--- config.mk ---
export PLATFORM = ihp-sg13g2
export DESIGN_NAME = dice_roll_sequencer
export DESIGN_NICKNAME = d
export VERILOG_FILES = /design/src/rtl/dice_roll_sequencer_pkg.sv /design/src/rtl/dice_roll_sequencer_settle.sv /design/src/rtl/dice_roll_sequencer.sv
export SDC_FILE = /design/constraint.sdc
export NUM_CORES = 1
export LEC_CHECK = 0
export BUFFER_PORTS_ARGS = -buffer_cell sg13g2_buf_2
export CORE_MARGIN = 25
export CORE_UTILIZATION = 30
export CTS_BUF_LIST = sg13g2_buf_8
export DETAILED_ROUTE_END_ITERATION = 12
export PLACE_DENSITY = 0.55
export SKIP_CTS_REPAIR_TIMING = 1
export SYNTH_ARGS = -nofsm -noshare
export SYNTH_HDL_FRONTEND = slang
export SYNTH_SLANG_ARGS = --single-unit
--- constraint.sdc ---
create_clock -name clk -period 2 [get_ports clk]
set_clock_uncertainty 0.15 [all_clocks]
set_input_delay 0.5 -clock clk [delete_from_list [all_inputs] [get_ports clk]]
set_output_delay 0.5 -clock clk [all_outputs]
set_load 0.02 [all_outputs]
--- src/rtl/dice_roll_sequencer_pkg.sv ---
// Shared types and helpers for the dice roll sequencer.
// State encodings and the die side-count table.
package dice_roll_sequencer_pkg;

  typedef enum logic [2:0] {
    ST_IDLE   = 3'd0,
    ST_ARM    = 3'd1,
    ST_SPIN   = 3'd2,
    ST_SETTLE = 3'd3,
    ST_SHOW   = 3'd4
  } state_e;

  localparam int unsigned NUM_DICE = 7;

  // Side count per button index; 0 for an invalid index.
  function automatic logic [6:0] die_sides(input logic [2:0] idx);
    logic [6:0] s;
    case (idx)
      3'd0:    s = 7'd4;
      3'd1:    s = 7'd6;
      3'd2:    s = 7'd8;
      3'd3:    s = 7'd10;
      3'd4:    s = 7'd12;
      3'd5:    s = 7'd20;
      3'd6:    s = 7'd100;
      default: s = 7'd0;
    endcase
    return s;
  endfunction

  // Index of the lowest set bit; 0 when none set.
  function automatic logic [2:0] first_set(input logic [6:0] v);
    logic [2:0] idx;
    idx = '0;
    for (int i = 6; i >= 0; i--) begin
      if (v[i]) idx = 3'(i);
    end
    return idx;
  endfunction

endpackage

--- src/rtl/dice_roll_sequencer_settle.sv ---
// Deceleration timer for the settle phase.
// Issues step requests at growing tick gaps.
module settle_timer
  import dice_roll_sequencer_pkg::*;
#(
  parameter int unsigned SETTLE_STEPS = 6,
  parameter int unsigned GAP_INC      = 1
) (
  input  logic clk,
  input  logic rst,
  input  logic start,
  input  logic tick,
  input  logic step_ack,
  output logic step_req,
  output logic done
);

  localparam logic [3:0] STEPS = 4'(SETTLE_STEPS);
  localparam logic [4:0] INC   = 5'(GAP_INC);

  logic [3:0] tick_cnt_q, tick_cnt_d;
  logic [3:0] gap_q, gap_d;
  logic [3:0] step_cnt_q, step_cnt_d;
  logic       req_q, req_d;
  logic       active_q, active_d;
  logic [4:0] gap_sum;

  assign step_req = req_q;
  assign done     = active_q & ~req_q & (step_cnt_q == STEPS);

  // Tick counting, step request issue and gap growth on acceptance.
  always_comb begin
    tick_cnt_d = tick_cnt_q;
    gap_d      = gap_q;
    step_cnt_d = step_cnt_q;
    req_d      = req_q;
    active_d   = active_q;
    gap_sum    = {1'b0, gap_q} + INC;
    if (start) begin
      tick_cnt_d = '0;
      gap_d      = 4'd1;
      step_cnt_d = '0;
      req_d      = 1'b0;
      active_d   = 1'b1;
    end else if (active_q) begin
      if (tick) tick_cnt_d = tick_cnt_q + 4'd1;
      if (req_q && step_ack) begin
        req_d      = 1'b0;
        step_cnt_d = step_cnt_q + 4'd1;
        gap_d      = (gap_sum > 5'd15) ? 4'd15 : gap_sum[3:0];
      end else if (!req_q && !done && tick_cnt_d == gap_q) begin
        req_d      = 1'b1;
        tick_cnt_d = '0;
      end
    end
  end

  // Timer state registers.
  always_ff @(posedge clk) begin
    if (rst) begin
      tick_cnt_q <= '0;
      gap_q      <= '0;
      step_cnt_q <= '0;
      req_q      <= 1'b0;
      active_q   <= 1'b0;
    end else begin
      tick_cnt_q <= tick_cnt_d;
      gap_q      <= gap_d;
      step_cnt_q <= step_cnt_d;
      req_q      <= req_d;
      active_q   <= active_d;
    end
  end

endmodule

--- src/rtl/dice_roll_sequencer.sv ---
// Dice roll control FSM: load/step commands to the
// digit counter and display gating.
module dice_roll_sequencer
  import dice_roll_sequencer_pkg::*;
#(
  parameter int unsigned SETTLE_STEPS = 6,
  parameter int unsigned GAP_INC      = 1,
  parameter int unsigned SHOW_FLASH   = 1
) (
  input  logic       clk,
  input  logic       rst,
  input  logic       tick,
  input  logic [6:0] btn,
  input  logic       cmd_ready,
  output logic       cmd_load,
  output logic       cmd_step,
  output logic [6:0] cmd_sides,
  output logic       display_en,
  output logic       busy
);

  state_e     state_q, state_d;
  logic [6:0] btn_prev_q;
  logic [2:0] sel_q, sel_d;
  logic       load_q, load_d;
  logic       spin_q, spin_d;
  logic [6:0] sides_q, sides_d;
  logic       disp_q, disp_d;
  logic       busy_q, busy_d;

  logic [6:0] rise;
  logic [2:0] first;
  logic       held;
  logic       in_settle;
  logic       tmr_start;
  logic       tmr_req;
  logic       tmr_done;
  logic       tmr_ack;

  assign rise      = btn & ~btn_prev_q;
  assign first     = first_set(rise);
  assign held      = btn[sel_q];
  assign in_settle = (state_q == ST_SETTLE);
  assign tmr_ack   = in_settle & tmr_req & cmd_ready;

  assign cmd_load   = load_q;
  assign cmd_step   = spin_q | (in_settle & tmr_req);
  assign cmd_sides  = sides_q;
  assign display_en = disp_q;
  assign busy       = busy_q;

  settle_timer #(
    .SETTLE_STEPS (SETTLE_STEPS),
    .GAP_INC      (GAP_INC)
  ) u_settle (
    .clk      (clk),
    .rst      (rst),
    .start    (tmr_start),
    .tick     (tick & in_settle),
    .step_ack (tmr_ack),
    .step_req (tmr_req),
    .done     (tmr_done)
  );

  // Next state and registered output values.
  always_comb begin
    state_d   = state_q;
    sel_d     = sel_q;
    load_d    = load_q;
    spin_d    = spin_q;
    sides_d   = sides_q;
    disp_d    = disp_q;
    busy_d    = busy_q;
    tmr_start = 1'b0;
    case (state_q)
      ST_IDLE, ST_SHOW: begin
        load_d = 1'b0;
        spin_d = 1'b0;
        disp_d = 1'b1;
        busy_d = 1'b0;
        if (|rise) begin
          sel_d   = first;
          sides_d = die_sides(first);
          load_d  = 1'b1;
          busy_d  = 1'b1;
          state_d = ST_ARM;
        end
      end
      ST_ARM: begin
        if (cmd_ready) begin
          load_d = 1'b0;
          disp_d = 1'b0;
          if (held) begin
            spin_d  = 1'b1;
            state_d = ST_SPIN;
          end else begin
            tmr_start = 1'b1;
            state_d   = ST_SETTLE;
          end
        end
      end
      ST_SPIN: begin
        disp_d = 1'b0;
        if (!held) begin
          spin_d    = 1'b0;
          tmr_start = 1'b1;
          state_d   = ST_SETTLE;
        end
      end
      ST_SETTLE: begin
        if (tmr_done) begin
          disp_d  = 1'b1;
          busy_d  = 1'b0;
          state_d = ST_SHOW;
        end else if (tick) begin
          disp_d = (SHOW_FLASH != 0) ? ~disp_q : 1'b0;
        end
      end
      default: begin
        load_d  = 1'b0;
        spin_d  = 1'b0;
        disp_d  = 1'b1;
        busy_d  = 1'b0;
        state_d = ST_IDLE;
      end
    endcase
  end

  // Previous button levels for edge detect; follows btn through reset.
  always_ff @(posedge clk) begin
    btn_prev_q <= btn;
  end

  // FSM state and output registers.
  always_ff @(posedge clk) begin
    if (rst) begin
      state_q <= ST_IDLE;
      sel_q   <= '0;
      load_q  <= 1'b0;
      spin_q  <= 1'b0;
      sides_q <= '0;
      disp_q  <= 1'b1;
      busy_q  <= 1'b0;
    end else begin
      state_q <= state_d;
      sel_q   <= sel_d;
      load_q  <= load_d;
      spin_q  <= spin_d;
      sides_q <= sides_d;
      disp_q  <= disp_d;
      busy_q  <= busy_d;
    end
  end

endmodule
# Word level (Yosys, flattened, before mapping)
# Cells that the tools add are included.
# word_totals
regBits	38
latchBits	0
n_memories	0
output_inout_bits	11
mem_bits_ro	0
elab_cells	116
ram_bits	0
# op_classes
mul	0
n_addsub	3
shift	0
bitwise	13
n_eq_ne	18
n_reduce_logical	24
muxes	42
order_cmp	2
n_div	0
# ops
cell	n
$pmux 7 s7	1
$mux 3	11
$mux 4	6
$mux 1	17
$reduce_and 2->1	7
$eq 3x2->1 const B	4
$eq 3x3->1 const B	4
$pmux 1 s3	4
$pmux 3 s4	1
$add 4x1->4 const B	2
$ne 2x2->1 const B	4
$reduce_and 4->1	2
$reduce_or 2->1	4
$and 7x7->7	1
$not 7->7	1
$reduce_or 7->1	1
$eq 3x1->1 const B	2
$logic_not 3->1	2
$reduce_bool 2->1	3
$add 4x1->5 const B	1
$and 1x1->1	5
$gt 5x4->1 const B	1
$not 1->1	5
$eq 4x3->1 const B	1
other kinds (9)	12

# Logic depth before layout (Yosys ltp)
# Gate-level depths: netlist of run 1.
# logic_depth
ltp_word	11
mapped_depth	6
ltp_nobuf	6

# Cells and area by module
# Synthesis of run 1 repeated with hierarchy kept, for this count alone.
# hier_totals
hier_cells	220
hier_area_um2	3628.7
# by_module_without_submodules
mod	instances	seq_area_each_um2	cells_per_inst	area_each_um2
dice_roll_sequencer	1	1077.8	126	2111.9
settle_timer	1	685.8	94	1516.8

# Worst setup path after synthesis of run 1
# No wires, ideal clock.
# synth_path
kind	input to register
start	in btn[0]
end	reg state_q[0]
t_arrival_ps	1300
path_stages	6
slack_ps	424
n_path_buf	0
path_cell_list	nor2b_1 or4_1 nor3_1 or3_1 or3_2 a21oi_1
# synth_via
elab_chain_len	5
word_cells_on_any_way	10
cone_classes	2 x eq/ne; 5 x mux; 1 x bitwise; 2 x reduce/logical
# synth_lines
element	line_no	rtl
from (decl)	dice_roll_sequencer.sv:13	input logic [6:0] btn,
$bmux 1 s3	dice_roll_sequencer.sv:42	assign held = btn[sel_q];
$mux 1 (not written as such)	dice_roll_sequencer.sv:42	
$mux 1	dice_roll_sequencer.sv:93	if (held) begin
$mux 3	dice_roll_sequencer.sv:90	if (cmd_ready) begin
$pmux 3 s4	dice_roll_sequencer.sv:75	case (state_q)
to (signal assigned)	dice_roll_sequencer.sv:145	state_q <= state_d;
to (decl)	dice_roll_sequencer.sv:22	state_e state_q, state_d;
# Several ways; a longest one is shown, not always the timed one. The select of a mux whose other input is x is not followed.
# A chain may end at the register's enable or synchronous reset.

# Worst setup path in the final report of run 1
# layout_path
start	reg state_q[1]
end	out cmd_step
# layout_via
elab_chain_len	3
# layout_lines
element	line_no	rtl
$eq 3x2->1	dice_roll_sequencer.sv:43	assign in_settle = (state_q == ST_SETTLE);
$and 1x1->1	dice_roll_sequencer.sv:47	assign cmd_step = spin_q | (in_settle & tmr_req);
$or 1x1->1	dice_roll_sequencer.sv:47	
to (decl)	dice_roll_sequencer.sv:16	output logic cmd_step,
# No other way between the ends.

==> metrics list, run 1 <==
- The worst setup path is captured at an output port.
* Diodes inserted: 0
- The portion of synthesized area spent on multiplexers is 3.67%.
- Number of search-and-repair iterations in the first detailed-routing pass: 4
- Global routing used 3.67% of the available tracks.
- Combinational family with the most area after synthesis: simple AND/OR/NAND/NOR gates
- Clock latency of the later-clocked register in the worst-skew pair: 170 ps
- Number of top-level pins: 22
- Post-synth top area cell: sg13g2_dfrbpq_1
* CP startpoint: state_q[1]
* Final weighted congestion in routability-driven placement: 0.485
- During placement, the flow inserted port buffers numbering 20.
- Total of warnings raised by yosys: 1
- The max-fanout violation count came to 0.
- Final routed wirelength across all metal layers: 6170 um
- Counting flops and latches in the post-synthesis netlist gives 36.
- The run finished with clean final reports.
- Count of cells along the worst register-to-register path: 6
- Combined flip-flop and latch cell area: 1760 um2
- Area added between synthesis and finish: 20.4%
* Iteration-0 DRC count of the detailed router: 101
* Number of standard cells in the final layout excluding fillers: 287
- In this run the cell area measured after placement is 3990 um2.
- Dividing the final minimum period by the clock period gives 82.8%.
* Maximum achievable frequency: 604 MHz
* Post-placement setup slack: 207 ps
- Global routing used 0% of the available Metal4 tracks.
- Number of placed instances, taps included: 274
- The finished cells cover 4220 um2.
- The die is 158 um tall.
- Total vias in the final route: 1576
- RR Endpoint: u_settle.tick_cnt_q[2]
- Global-route wire length before repair: 9950 um
- Global-route congestion overflow total: 0
- MaxCap Viol Count: 0
- Metal2 wire length: 3450 um
- Post-detailed-route wirelength per cell: 21.5 um
- Most area-consuming cells after synthesis: sg13g2_dfrbpq_1, sg13g2_a21oi_1, sg13g2_nor2_1, sg13g2_nor3_1, sg13g2_o21ai_1
- Hold path startpoint: cmd_sides[1]
- Fillcell total: 755
* Timing endpoint of the critical path: cmd_step
* Highest-count cells in the layout ignoring fill and taps: sg13g2_dfrbpq_1, sg13g2_tiehi, sg13g2_nor2_1
- In the synthesized netlist, the number of instances is 215.
- Crit path DAT: 1010 ps
- Final net count: 296
- The worst pin sits at a relative slew slack of 86.4%.
- Dominant register cell in the synthesized netlist: sg13g2_dfrbpq_1
- In this run the number of H-tree levels came out at 3.
- Min Tclk post-route: 1660 ps
* Post-synthesis share of cell area spent on xor and xnor gates: 4.14%
* Critical path class: reg -> out
- Worst R2R Start: state_q[1]
- The via count of the first global-routing pass was 1648.
- For this design the static power due to leakage is 459 nW.
* Global-route layer with the greatest usage: Metal2
- Type of the worst min-delay path: reg -> reg
- The die covers 25000 um2.
- Share of the synthesized area in compound gates (AO/OA/AOI/OAI): 11.7%
* Metal2 demand-to-capacity share in global routing: 9.44%
- Metal3 routing resource usage after global routing: 5.66%
- Number of endpoints failing setup at the final stage: 0
- Library cells used by synthesis: 33
- Of all nets on the critical path, the largest fanout is 8.
* Final number of max-transition violations: 0
* Half-perimeter wire length of the detailed placement result: 4790 um
- Number of sinks driven by the clock tree: 36
- Average instance area after synthesis: 16.3 um2
* Pin count of the biggest net entering global routing: 9
- Startpoint kind of the worst setup timing path: register
- Cells with a size suffix above 1 make up 12.5% of the layout.
- Core ar.: 11400 um2
* Final sum of negative setup slack: 0 ps
- Sequential element share of the synthesized area: 50.3%
- The synthesized netlist occupies a cell area of 3510 um2.
- The design received a total of 0 well taps at floorplan.
- IR analysis of the VDD net gives a maximum drop of 5310 uV.
* TritonCTS clock tree: done
- CTS Root Cell: sg13g2_buf_8
* Power consumption: 2.22 mW
- On the final layout, the worst hold slack is 146 ps.
- Starting Density: 30.8%
* Setup slack of the worst register-to-register path: 400 ps
- Detailed routing placed a total of 2600 um of wire on Metal3.
* Maximum number of buffers from clock root to sink: 2
- Hold violation count in the final report: 0
- Least-Margin Pin Slew: 341 ps
- TritonCTS Buffers: 9
* Via count normalized by instance count: 5.49
- Number of antenna violations at the first check in global routing: 0
- Once routing completed, OpenROAD measured the worst setup slack at 344 ps.
* Required time at the endpoint of the critical path: 1350 ps
- Setup repair after global routing left no endpoint under its margin.
- For this run, design rule violations remaining after detail routing come to 0.
- Simple-Gate Fraction of Synth Area: 26.9%
* Utilization after layout: 37.1%
- Horizontal die dimension: 158 um
* Post-route ant nets: 0
- The share of synthesized area in the top cell type comes to 50.3%.
* Power Density: 525 nW/um2
- Row generation in the floorplan step produced 28 rows.
- In the final layout, the multi-input gates occupy 1630 um2.
* Routed length on Metal4: 120 um
- After clock tree synthesis, the clock-pin slew on the worst setup and hold paths is 30 ps.
==> registers in the layout, indices dropped and copies added, names as in the netlist, 3 cells and up <==
signal               cells
u_settle.step_cnt_q      4
state_q                  3
cmd_sides                5
btn_prev_q               7
sel_q                    3
u_settle.tick_cnt_q      4
u_settle.gap_q           4
==> metal layers <==
metal / share of wire, % / up-vias
Metal1: - / 880
Metal4: 1.9 / 0
Metal5: 0 / -
Metal2: 56 / 670
Metal3: 42 / 26
==> cell usage after synthesis, drive strengths merged (9+ instances only) <==
| library cell | number |
|---|---|
| nand2b | 9 |
| o21ai | 13 |
| nand2 | 10 |
| inv | 12 |
| nor3 | 15 |
| nor2 | 24 |
| dfrbpq | 36 |
| a21oi | 21 |
| nand3 | 9 |
| nor2b | 12 |
==> logic make-up after synthesis <==
group | Yosys count
xor gates and xnor gates | 10
buffers and inverters | 17
AOI/OAI and AO/OA | 42
and+or+nand+nor | 102
other | 2
DFF | 36
muxes | 6
==> power breakdown <==
group | switching [mW] | internal [mW]
registers | 0.0625 | 1.12
clock network | 0.203 | 0.336
logic | 0.288 | 0.206
==> how the worst min path moves through the flow <==
stage | endpoint | slack, ps | depth (start not counted)
after floorplan | sel_q[1] | 140 | 2
final | cmd_sides[1] | 150 | 2
after CTS | cmd_sides[4] | 150 | 2
after global placement | cmd_sides[4] | 140 | 2
after global routing | cmd_sides[4] | 170 | 2
after detailed placement | cmd_sides[4] | 140 | 2
==> critical path: stages, from the launching register on <==
cell	delay, ps
sg13g2_dfrbpq_1	260
sg13g2_nand3b_1	260
sg13g2_o21ai_1	170
sg13g2_buf_2	140
==> final cells by class <==
type | count | area share [%]
clock inverter | 4 | 0.515
tie | 37 | 6.36
clock buffer | 9 | 5.03
multi-input combinational | 160 | 38.6
sequential | 36 | 41.8
inverter | 12 | 1.55
timing repair buffer | 29 | 6.23
No activity file was read; power rests on OpenSTA's default activity.
==> inputs of run 2 (changes only) <==
==> constraint.sdc (replaced) <==
create_clock -name clk -period 1.6 [get_ports clk]
set_clock_uncertainty 0.15 [all_clocks]
set_input_delay 0.4 -clock clk [delete_from_list [all_inputs] [get_ports clk]]
set_output_delay 0.4 -clock clk [all_outputs]
set_load 0.02 [all_outputs]
==> run 2 against run 1 <==
Wire length fell by 2.9%; clock-buffer cell count stayed put; cell area is 3.2% higher; utilization is 1.2 points higher; global-route usage hardly changed; first-iteration DRC count down 47%; setup slack got worse by 190 ps; sequential cell count is the same; final cell count up 6.6%.
==> metrics list, run 2 (same netlist as run 1, synthesis figures left out) <==
- The number of levels in the clock H-tree came to 3 (unchanged).
- The worst path uses 90.1% of the clock period.
- The worst endpoint required time came to 1500 ps (was 1350 ps).
- The HPWL reported at the end of detailed placement came to 4800 um (was 4790 um).
* Number of endpoints failing setup at the final stage: 0 (unchanged)
- The depth of the worst register-to-register path is 7 (was 6).
- Min Tclk post-route: 1440 ps
- Count of inserted tapcells: 0 (unchanged)
- The placement-stage worst setup slack came to 10.2 ps (was 207 ps).
- Setup slack of the worst register-to-register path: 220 ps (was 400 ps)
- Highest-count cells in the layout ignoring fill and taps: sg13g2_dfrbpq_1, sg13g2_tiehi, sg13g2_buf_2 (was sg13g2_dfrbpq_1, sg13g2_tiehi, sg13g2_nor2_1).
* Slowest stage cell on the critical path: sg13g2_or4_1 (was sg13g2_dfrbpq_1)
* Startpoint kind of the worst setup timing path: input pin (was register)
- The number of placement rows is 28 (unchanged).
* Area added between synthesis and finish: 24.3% (was 20.4%)
- DRC Markers: 0 (unchanged)
- The number of antenna violations at the first check in global routing was 0 (unchanged).
- Min-Delay Path Depth: 2 (unchanged)
- The via count of the first global-routing pass came to 1766 (was 1648).
- CTS Root Cell: sg13g2_buf_8 (unchanged)
- The residual antenna-violating net count after detailed routing was 0 (unchanged).
* MaxCap Viol Count: 0 (unchanged)
* Run status: finished clean (unchanged)
- The number of flip-flops under the largest register name came to 7 (unchanged).
- Least-Margin Pin Slew: 219 ps (was 341 ps)
* Number of search-and-repair iterations in the first detailed-routing pass: 4 (unchanged)
* Core ar.: 11400 um2 (unchanged)
* TritonCTS Buffers: 9 (unchanged)
- Worst R2R Start: state_q[2] (was state_q[1])
- Final sum of negative setup slack: 0 ps (unchanged)
- The minimum setup slack in the final design came to 158 ps (was 344 ps).
* Final routed wirelength across all metal layers: 5990 um (was 6170 um)
* Chain of cells forming the critical path: buf_2 > nor2b_1 > or4_1 > nor3_1 > or3_1 > o21ai_1 > a21oi_1 (was nand3b_1 > o21ai_1 > buf_2)
- The share of layout cells above drive strength 1 was 13.1% (was 12.5%).
- Worst-case hold path end point: cmd_sides[4] (was cmd_sides[1])
- Final number of max-transition violations: 0 (unchanged)
- Number of top-level pins: 22 (unchanged)
- The areal power density over the cells came to 644 nW/um2 (was 525 nW/um2).
* Cell area reported after detailed placement: 4110 um2 (was 3990 um2)
- Worst voltage drop across the vdd grid: 8490 uV (was 5310 uV)
- Static timing analysis puts the maximum clock frequency at 693 MHz.
* Post-detailed-route wirelength per cell: 19.6 um (was 21.5 um)
- Number of max-fanout violations in the final report: 0 (unchanged)
- Area of the die: 25000 um2 (unchanged)
- The clock tree from TritonCTS was done (unchanged).
- Post-CTS clock slew at the launch and capture registers of the worst setup and hold paths: 30 ps (about the same)
- Maximum cell stage delay along the critical path: 230 ps (was 260 ps)
- The initial core utilization came to 30.8% (unchanged).
- The final weighted congestion in routability-driven placement is 0.483 (was 0.485).
- Hold violation count in the final report: 0 (unchanged)
* Floorplan die height: 158 um (unchanged)
* Total routing resource utilization after global routing: 3.70% (was 3.67%)
* Number of buffers added on ports: 20 (unchanged)
- Diodes inserted: 0 (unchanged)
- Clock latency of the later-clocked register in the worst-skew pair: 170 ps (about the same)
- Crit path DAT: 1340 ps (was 1010 ps)
- The source of the worst hold timing path is cmd_sides[4] (was cmd_sides[1]).
- The global-route wire length before repair was 10300 um (was 9950 um).
- The final core area utilization was 38.3% (was 37.1%).
- Via count normalized by instance count: 5.40 (was 5.49)
- The starting DRC count in detailed routing came to 54 (was 101).
* Horizontal die dimension: 158 um (unchanged)
- The sink count of the clock tree was 36 (unchanged).
- The critical path launch point is btn[1] (was state_q[1]).
* Final design instance area without fill: 4360 um2 (was 4220 um2)
* Global-route congestion overflow total: 0 (unchanged)
- Maximum number of buffers from clock root to sink: 2 (unchanged)
- Register with the most flip-flops: btn_prev_q (unchanged)
- The endpoint class of the critical path is a register (was output port).
- The maximum fanout count along the critical path is 4 (was 8).
* Final net count: 315 (was 296)
* Leakage power: 455 nW (was 459 nW)
- Hold slack: 141 ps (was 146 ps)
* Critical path class: in -> reg (was reg -> out)
- RR Endpoint: u_settle.tick_cnt_q[2] (unchanged)
* RSZ-0062 raised after global routing: no (unchanged)
- Remaining max-slew budget at the tightest pin: 91.3% (was 86.4%)
* Pin count of the biggest net entering global routing: 9 (unchanged)
- Type of the worst min-delay path: reg -> reg (unchanged)
- Total vias in the final route: 1652 (was 1576)
==> run 2: cell types whose count changed in the layout (fill, tap and decap cells not counted) <==
cell	change
sg13g2_buf_4	+1
sg13g2_buf_8	-1
sg13g2_buf_1	+15
sg13g2_buf_2	+4
==> run 2: layer usage <==
metal / GRT usage, % / wire, um / vias up
Metal3: 6.26 / 2770 / 10
Metal5: 0 / 0 / -
Metal2: 8.82 / 3190 / 723
Metal1: - / - / 919
Metal4: 0 / 32 / 0
==> run 2: metrics by stage <==
step,std cells,total power [mW]
2_1_floorplan,250,1.91
3_3_place_gp,292,2.14
3_5_place_dp,292,2.14
4_1_cts,305,2.83
5_1_grt,306,2.98
6_report,306,2.81
==> run 2: final cells by class <==
| cell class | count | area [um2] |
|---|---|---|
| fill | 734 | 7020 |
| sequential | 36 | 1760 |
| multi-input combinational | 160 | 1630 |
| timing repair buffer | 48 | 399 |
| tie | 37 | 269 |
| clock buffer | 9 | 212 |
| inverter | 12 | 65.3 |
| clock inverter | 4 | 21.8 |
==> run 2: how the worst max path moves through the flow <==
stage / slack [ps] / endpoint / cells after the start
after global routing: 100 / state_q[2] / 7
after floorplan: 120 / state_q[0] / 6
after global placement: 3 / cmd_sides[2] / 7
after detailed placement: 10 / state_q[0] / 7
after CTS: 110 / u_settle.tick_cnt_q[2] / 6
final: 160 / state_q[0] / 7
==> run 2: report_power, final <==
group / internal [mW] / switching (mW) / total [mW]
Combinational: 0.288 / 0.377 / 0.666
Clock: 0.420 / 0.254 / 0.674
Sequential: 1.40 / 0.0659 / 1.47
==> run 2: critical path: cells and delay by family <==
kind / cells / cell delay (ps)
AOI/OAI and AO/OA: 2 / 160
and+or+nand+nor: 4 / 710
buffers and inverters: 1 / 70
==> inputs of run 3 (changes only) <==
--- a/config.mk
+++ b/config.mk
@@ -10,7 +10,7 @@
 export CORE_UTILIZATION = 30
 export CTS_BUF_LIST = sg13g2_buf_8
 export DETAILED_ROUTE_END_ITERATION = 12
-export PLACE_DENSITY = 0.55
+export PLACE_DENSITY_LB_ADDON = 0.05
 export SKIP_CTS_REPAIR_TIMING = 1
 export SYNTH_ARGS = -nofsm -noshare
 export SYNTH_HDL_FRONTEND = slang
==> run 3 against run 2 <==
Clock-buffer cell count is the same; global-route usage rose by 0.26 points; non-clock buffer count up 5; first-iteration DRC count is 50% higher; wire length is 7.4% higher; utilization grew 0.26 points; sequential share of layout area fell by 0.27 points; final cell count increased by 1.6%; setup slack got worse by 16 ps; die area stayed put; largest cell class unchanged.
==> metrics list, run 3 (same netlist as run 1, synthesis figures left out) <==
- Run status: finished clean (unchanged)
- Internal Dissipation: 2.11 mW (about the same)
- Chain of cells forming the critical path: nand3b_1 > buf_1 > o21ai_1 > buf_2 (was buf_2 > nor2b_1 > or4_1 > nor3_1 > or3_1 > o21ai_1 > a21oi_1).
* Number of antenna violations at the first check in global routing: 0 (unchanged)
- The per-cell via count in the routed design is 5.26 (was 5.40).
- The number of top-level pins was 22 (unchanged).
* RSZ-0062 raised after global routing: no (unchanged)
- The minimum setup slack in the final design is 142 ps (was 158 ps).
- Register with the most flip-flops: btn_prev_q (unchanged)
* Area of the die: 25000 um2 (unchanged)
* Slowest stage cell on the critical path: sg13g2_nand3b_1 (was sg13g2_or4_1)
* Total vias in the final route: 1636 (was 1652)
- The overall track demand over capacity in global routing came to 3.96% (was 3.70%).
- The worst-case vdd ir drop came to 4170 uV (was 8490 uV).
* Core ar.: 11400 um2 (unchanged)
- Crit share post-route: 91.1% (was 90.1%)
- Clock latency of the later-clocked register in the worst-skew pair: 170 ps (about the same)
- Cell area reported after detailed placement: 4150 um2 (was 4110 um2)
- Number of levels in the clock H-tree: 3 (unchanged)
* Power Density: 644 nW/um2 (about the same)
* Starting Density: 30.8% (unchanged)
- The sequential power share is 52.0% (was 52.3%).
* Half-perimeter wire length of the detailed placement result: 5240 um (was 4800 um)
- Number of global-route vias before repair: 1804 (was 1766)
* Area occupied by multi-input gates: 1630 um2 (unchanged)
- The sink count of the clock tree came to 36 (unchanged).
* Floorplan die height: 158 um (unchanged)
- Number of max-fanout violations in the final report: 0 (unchanged)
* Critical path class: reg -> out (was in -> reg)
- The arrival time reported for the critical path endpoint was 910 ps (was 1340 ps).
* Power consumption: 2.83 mW (was 2.81 mW)
- The maximum number of pins on one net before global-route repair is 9 (unchanged).
- The clock tree from TritonCTS is done (unchanged).
- The delay of the slowest cell on the worst path is 190 ps (was 230 ps).
- The global-route wire length before repair is 10800 um (was 10300 um).
- The number of buffers created by CTS came to 9 (unchanged).
- The final routed wirelength across all metal layers came to 6440 um (was 5990 um).
- The total congestion overflow after global routing is 0 (unchanged).
* Area added between synthesis and finish: 25.1% (was 24.3%)
* Critical path fanouts, max: 3 (was 4)
- The share of total power consumed by net switching is 25.3% (was 24.8%).
- The number of hold violations in the final report is 0 (unchanged).
* Remaining max-slew budget at the tightest pin: 87.1% (was 91.3%)
* Count of inserted tapcells: 0 (unchanged)
- Maximum achievable frequency: 686 MHz (was 693 MHz)
- Min Tclk post-route: 1460 ps (was 1440 ps)
- Post-placement setup slack: -1.61 ps (was 10.2 ps)
* Final design instance area without fill: 4390 um2 (was 4360 um2)
- Iteration-0 DRC count of the detailed router: 81 (was 54)
- The path category of the worst min-delay check was reg -> reg (unchanged).
* Setup slack of the worst register-to-register path: 160 ps (was 220 ps)
- Portion of total power attributed to combinational logic: 24.1% (was 23.7%)
- MaxCap Viol Count: 0 (unchanged)
- The total count of max-transition violations in the final report was 0 (unchanged).
- The sequential cell area in the final layout came to 1760 um2 (unchanged).
- Number of search-and-repair iterations in the first detailed-routing pass: 4 (unchanged)
* Sum of buffers and inverters on the critical path: 2 (was 1)
- Highest-count cells in the layout ignoring fill and taps: sg13g2_dfrbpq_1, sg13g2_tiehi, sg13g2_buf_1 (was sg13g2_dfrbpq_1, sg13g2_tiehi, sg13g2_buf_2).
- Final net count: 320 (was 315)
- Fraction of final layout cells with drive strength greater than 1: 12.5% (was 13.1%)
* Post-route ant nets: 0 (unchanged)
- Required time at the endpoint of the critical path: 1050 ps (was 1500 ps)
- The final-report setup violation count came to 0 (unchanged).
- Leakage power: 449 nW (was 455 nW)
- DRC Markers: 0 (unchanged)
- The number of buffers inserted by port buffering was 20 (unchanged).
- The portion of total power attributed to the clock network was 23.9% (was 24.0%).
- The switching power came to 0.714 mW (was 0.697 mW).
- The count of filler cells inserted in the layout is 763 (was 734).
- Maximum number of buffers from clock root to sink: 2 (unchanged)
- Post-CTS clock slew at the launch and capture registers of the worst setup and hold paths: 30 ps (about the same)
- The number of placement rows came to 28 (unchanged).
- Diodes inserted: 0 (unchanged)
- Final weighted congestion in routability-driven placement: 0.456 (was 0.483)
- Horizontal die dimension: 158 um (unchanged)
- Startpoint kind of the worst setup timing path: register (was input pin)
* Number of flip-flops under the largest register name: 7 (unchanged)
- The detailed-route wire length per cell was 20.7 um (was 19.6 um).
- Cell family with the largest share of critical-path delay: buffers and inverters (was simple AND/OR/NAND/NOR gates)
- The endpoint class of the critical path was an output port (was register).
- The slew at the pin with the worst max-slew slack was 324 ps (was 219 ps).
- The library cell used as clock root buffer was sg13g2_buf_8 (unchanged).
[run 3: changes by cell type in the layout (fill, tap and decap cells not counted), sizes merged]
cell	before	now
buf	57	62
[run 3: area by class of cell]
class                           instances  share of cell area [%]
Timing Repair Buffer                   53                    9.76
Sequential cell                        36                    40.2
Clock buffer                            9                    4.84
Multi-Input combinational cell        160                    37.1
Tie cell                               37                    6.12
Inverter                               12                    1.49
Clock inverter                          4                   0.496
[run 3: final timing paths]
path	start	endpoint	depth (start not counted)
setup / recovery	state_q[2]	cmd_step	4
hold reg to reg	busy	busy	2
setup reg to reg	state_q[1]	state_q[0]	7
hold / removal	busy	busy	2
[run 3: routing by layer]
layer / vias to the layer above / global-route usage (%) / routed length, um
Metal5: - / 0 / 0
Metal4: 0 / 0 / 79
Metal3: 16 / 6.49 / 2980
Metal2: 689 / 9.72 / 3380
Metal1: 931 / - / -
[run 3: per-stage QoR]
| step | TNS [ps] | hold WS [ps] | cells | util (%) |
|---|---|---|---|---|
| floorplan | 0 | 141 | 250 | - |
| global placement | -0.337 | 146 | 298 | 36.5 |
| detailed placement | -1.61 | 137 | 298 | 36.5 |
| CTS | 0 | 155 | 311 | 38.6 |
| global route | 0 | 162 | 311 | 38.6 |
| finish | 0 | 155 | 311 | 38.6 |
[run 3: power groups by stage]
stage          clock network (mW)  logic, mW  registers, mW
2_1_floorplan                   0      0.401           1.51
3_3_place_gp                    0      0.696           1.48
3_5_place_dp                    0      0.688           1.48
4_1_cts                     0.704      0.691           1.47
5_1_grt                     0.747      0.775           1.49
6_report                    0.676      0.682           1.47
[run 3: worst register-to-register path: cells and delay by family, from the launching register on]
kind / cells / stage delay, ps
AOI/OAI and AO/OA: 2 / 150
DFF: 1 / 180
buffers and inverters: 2 / 210
and+or+nand+nor: 3 / 630
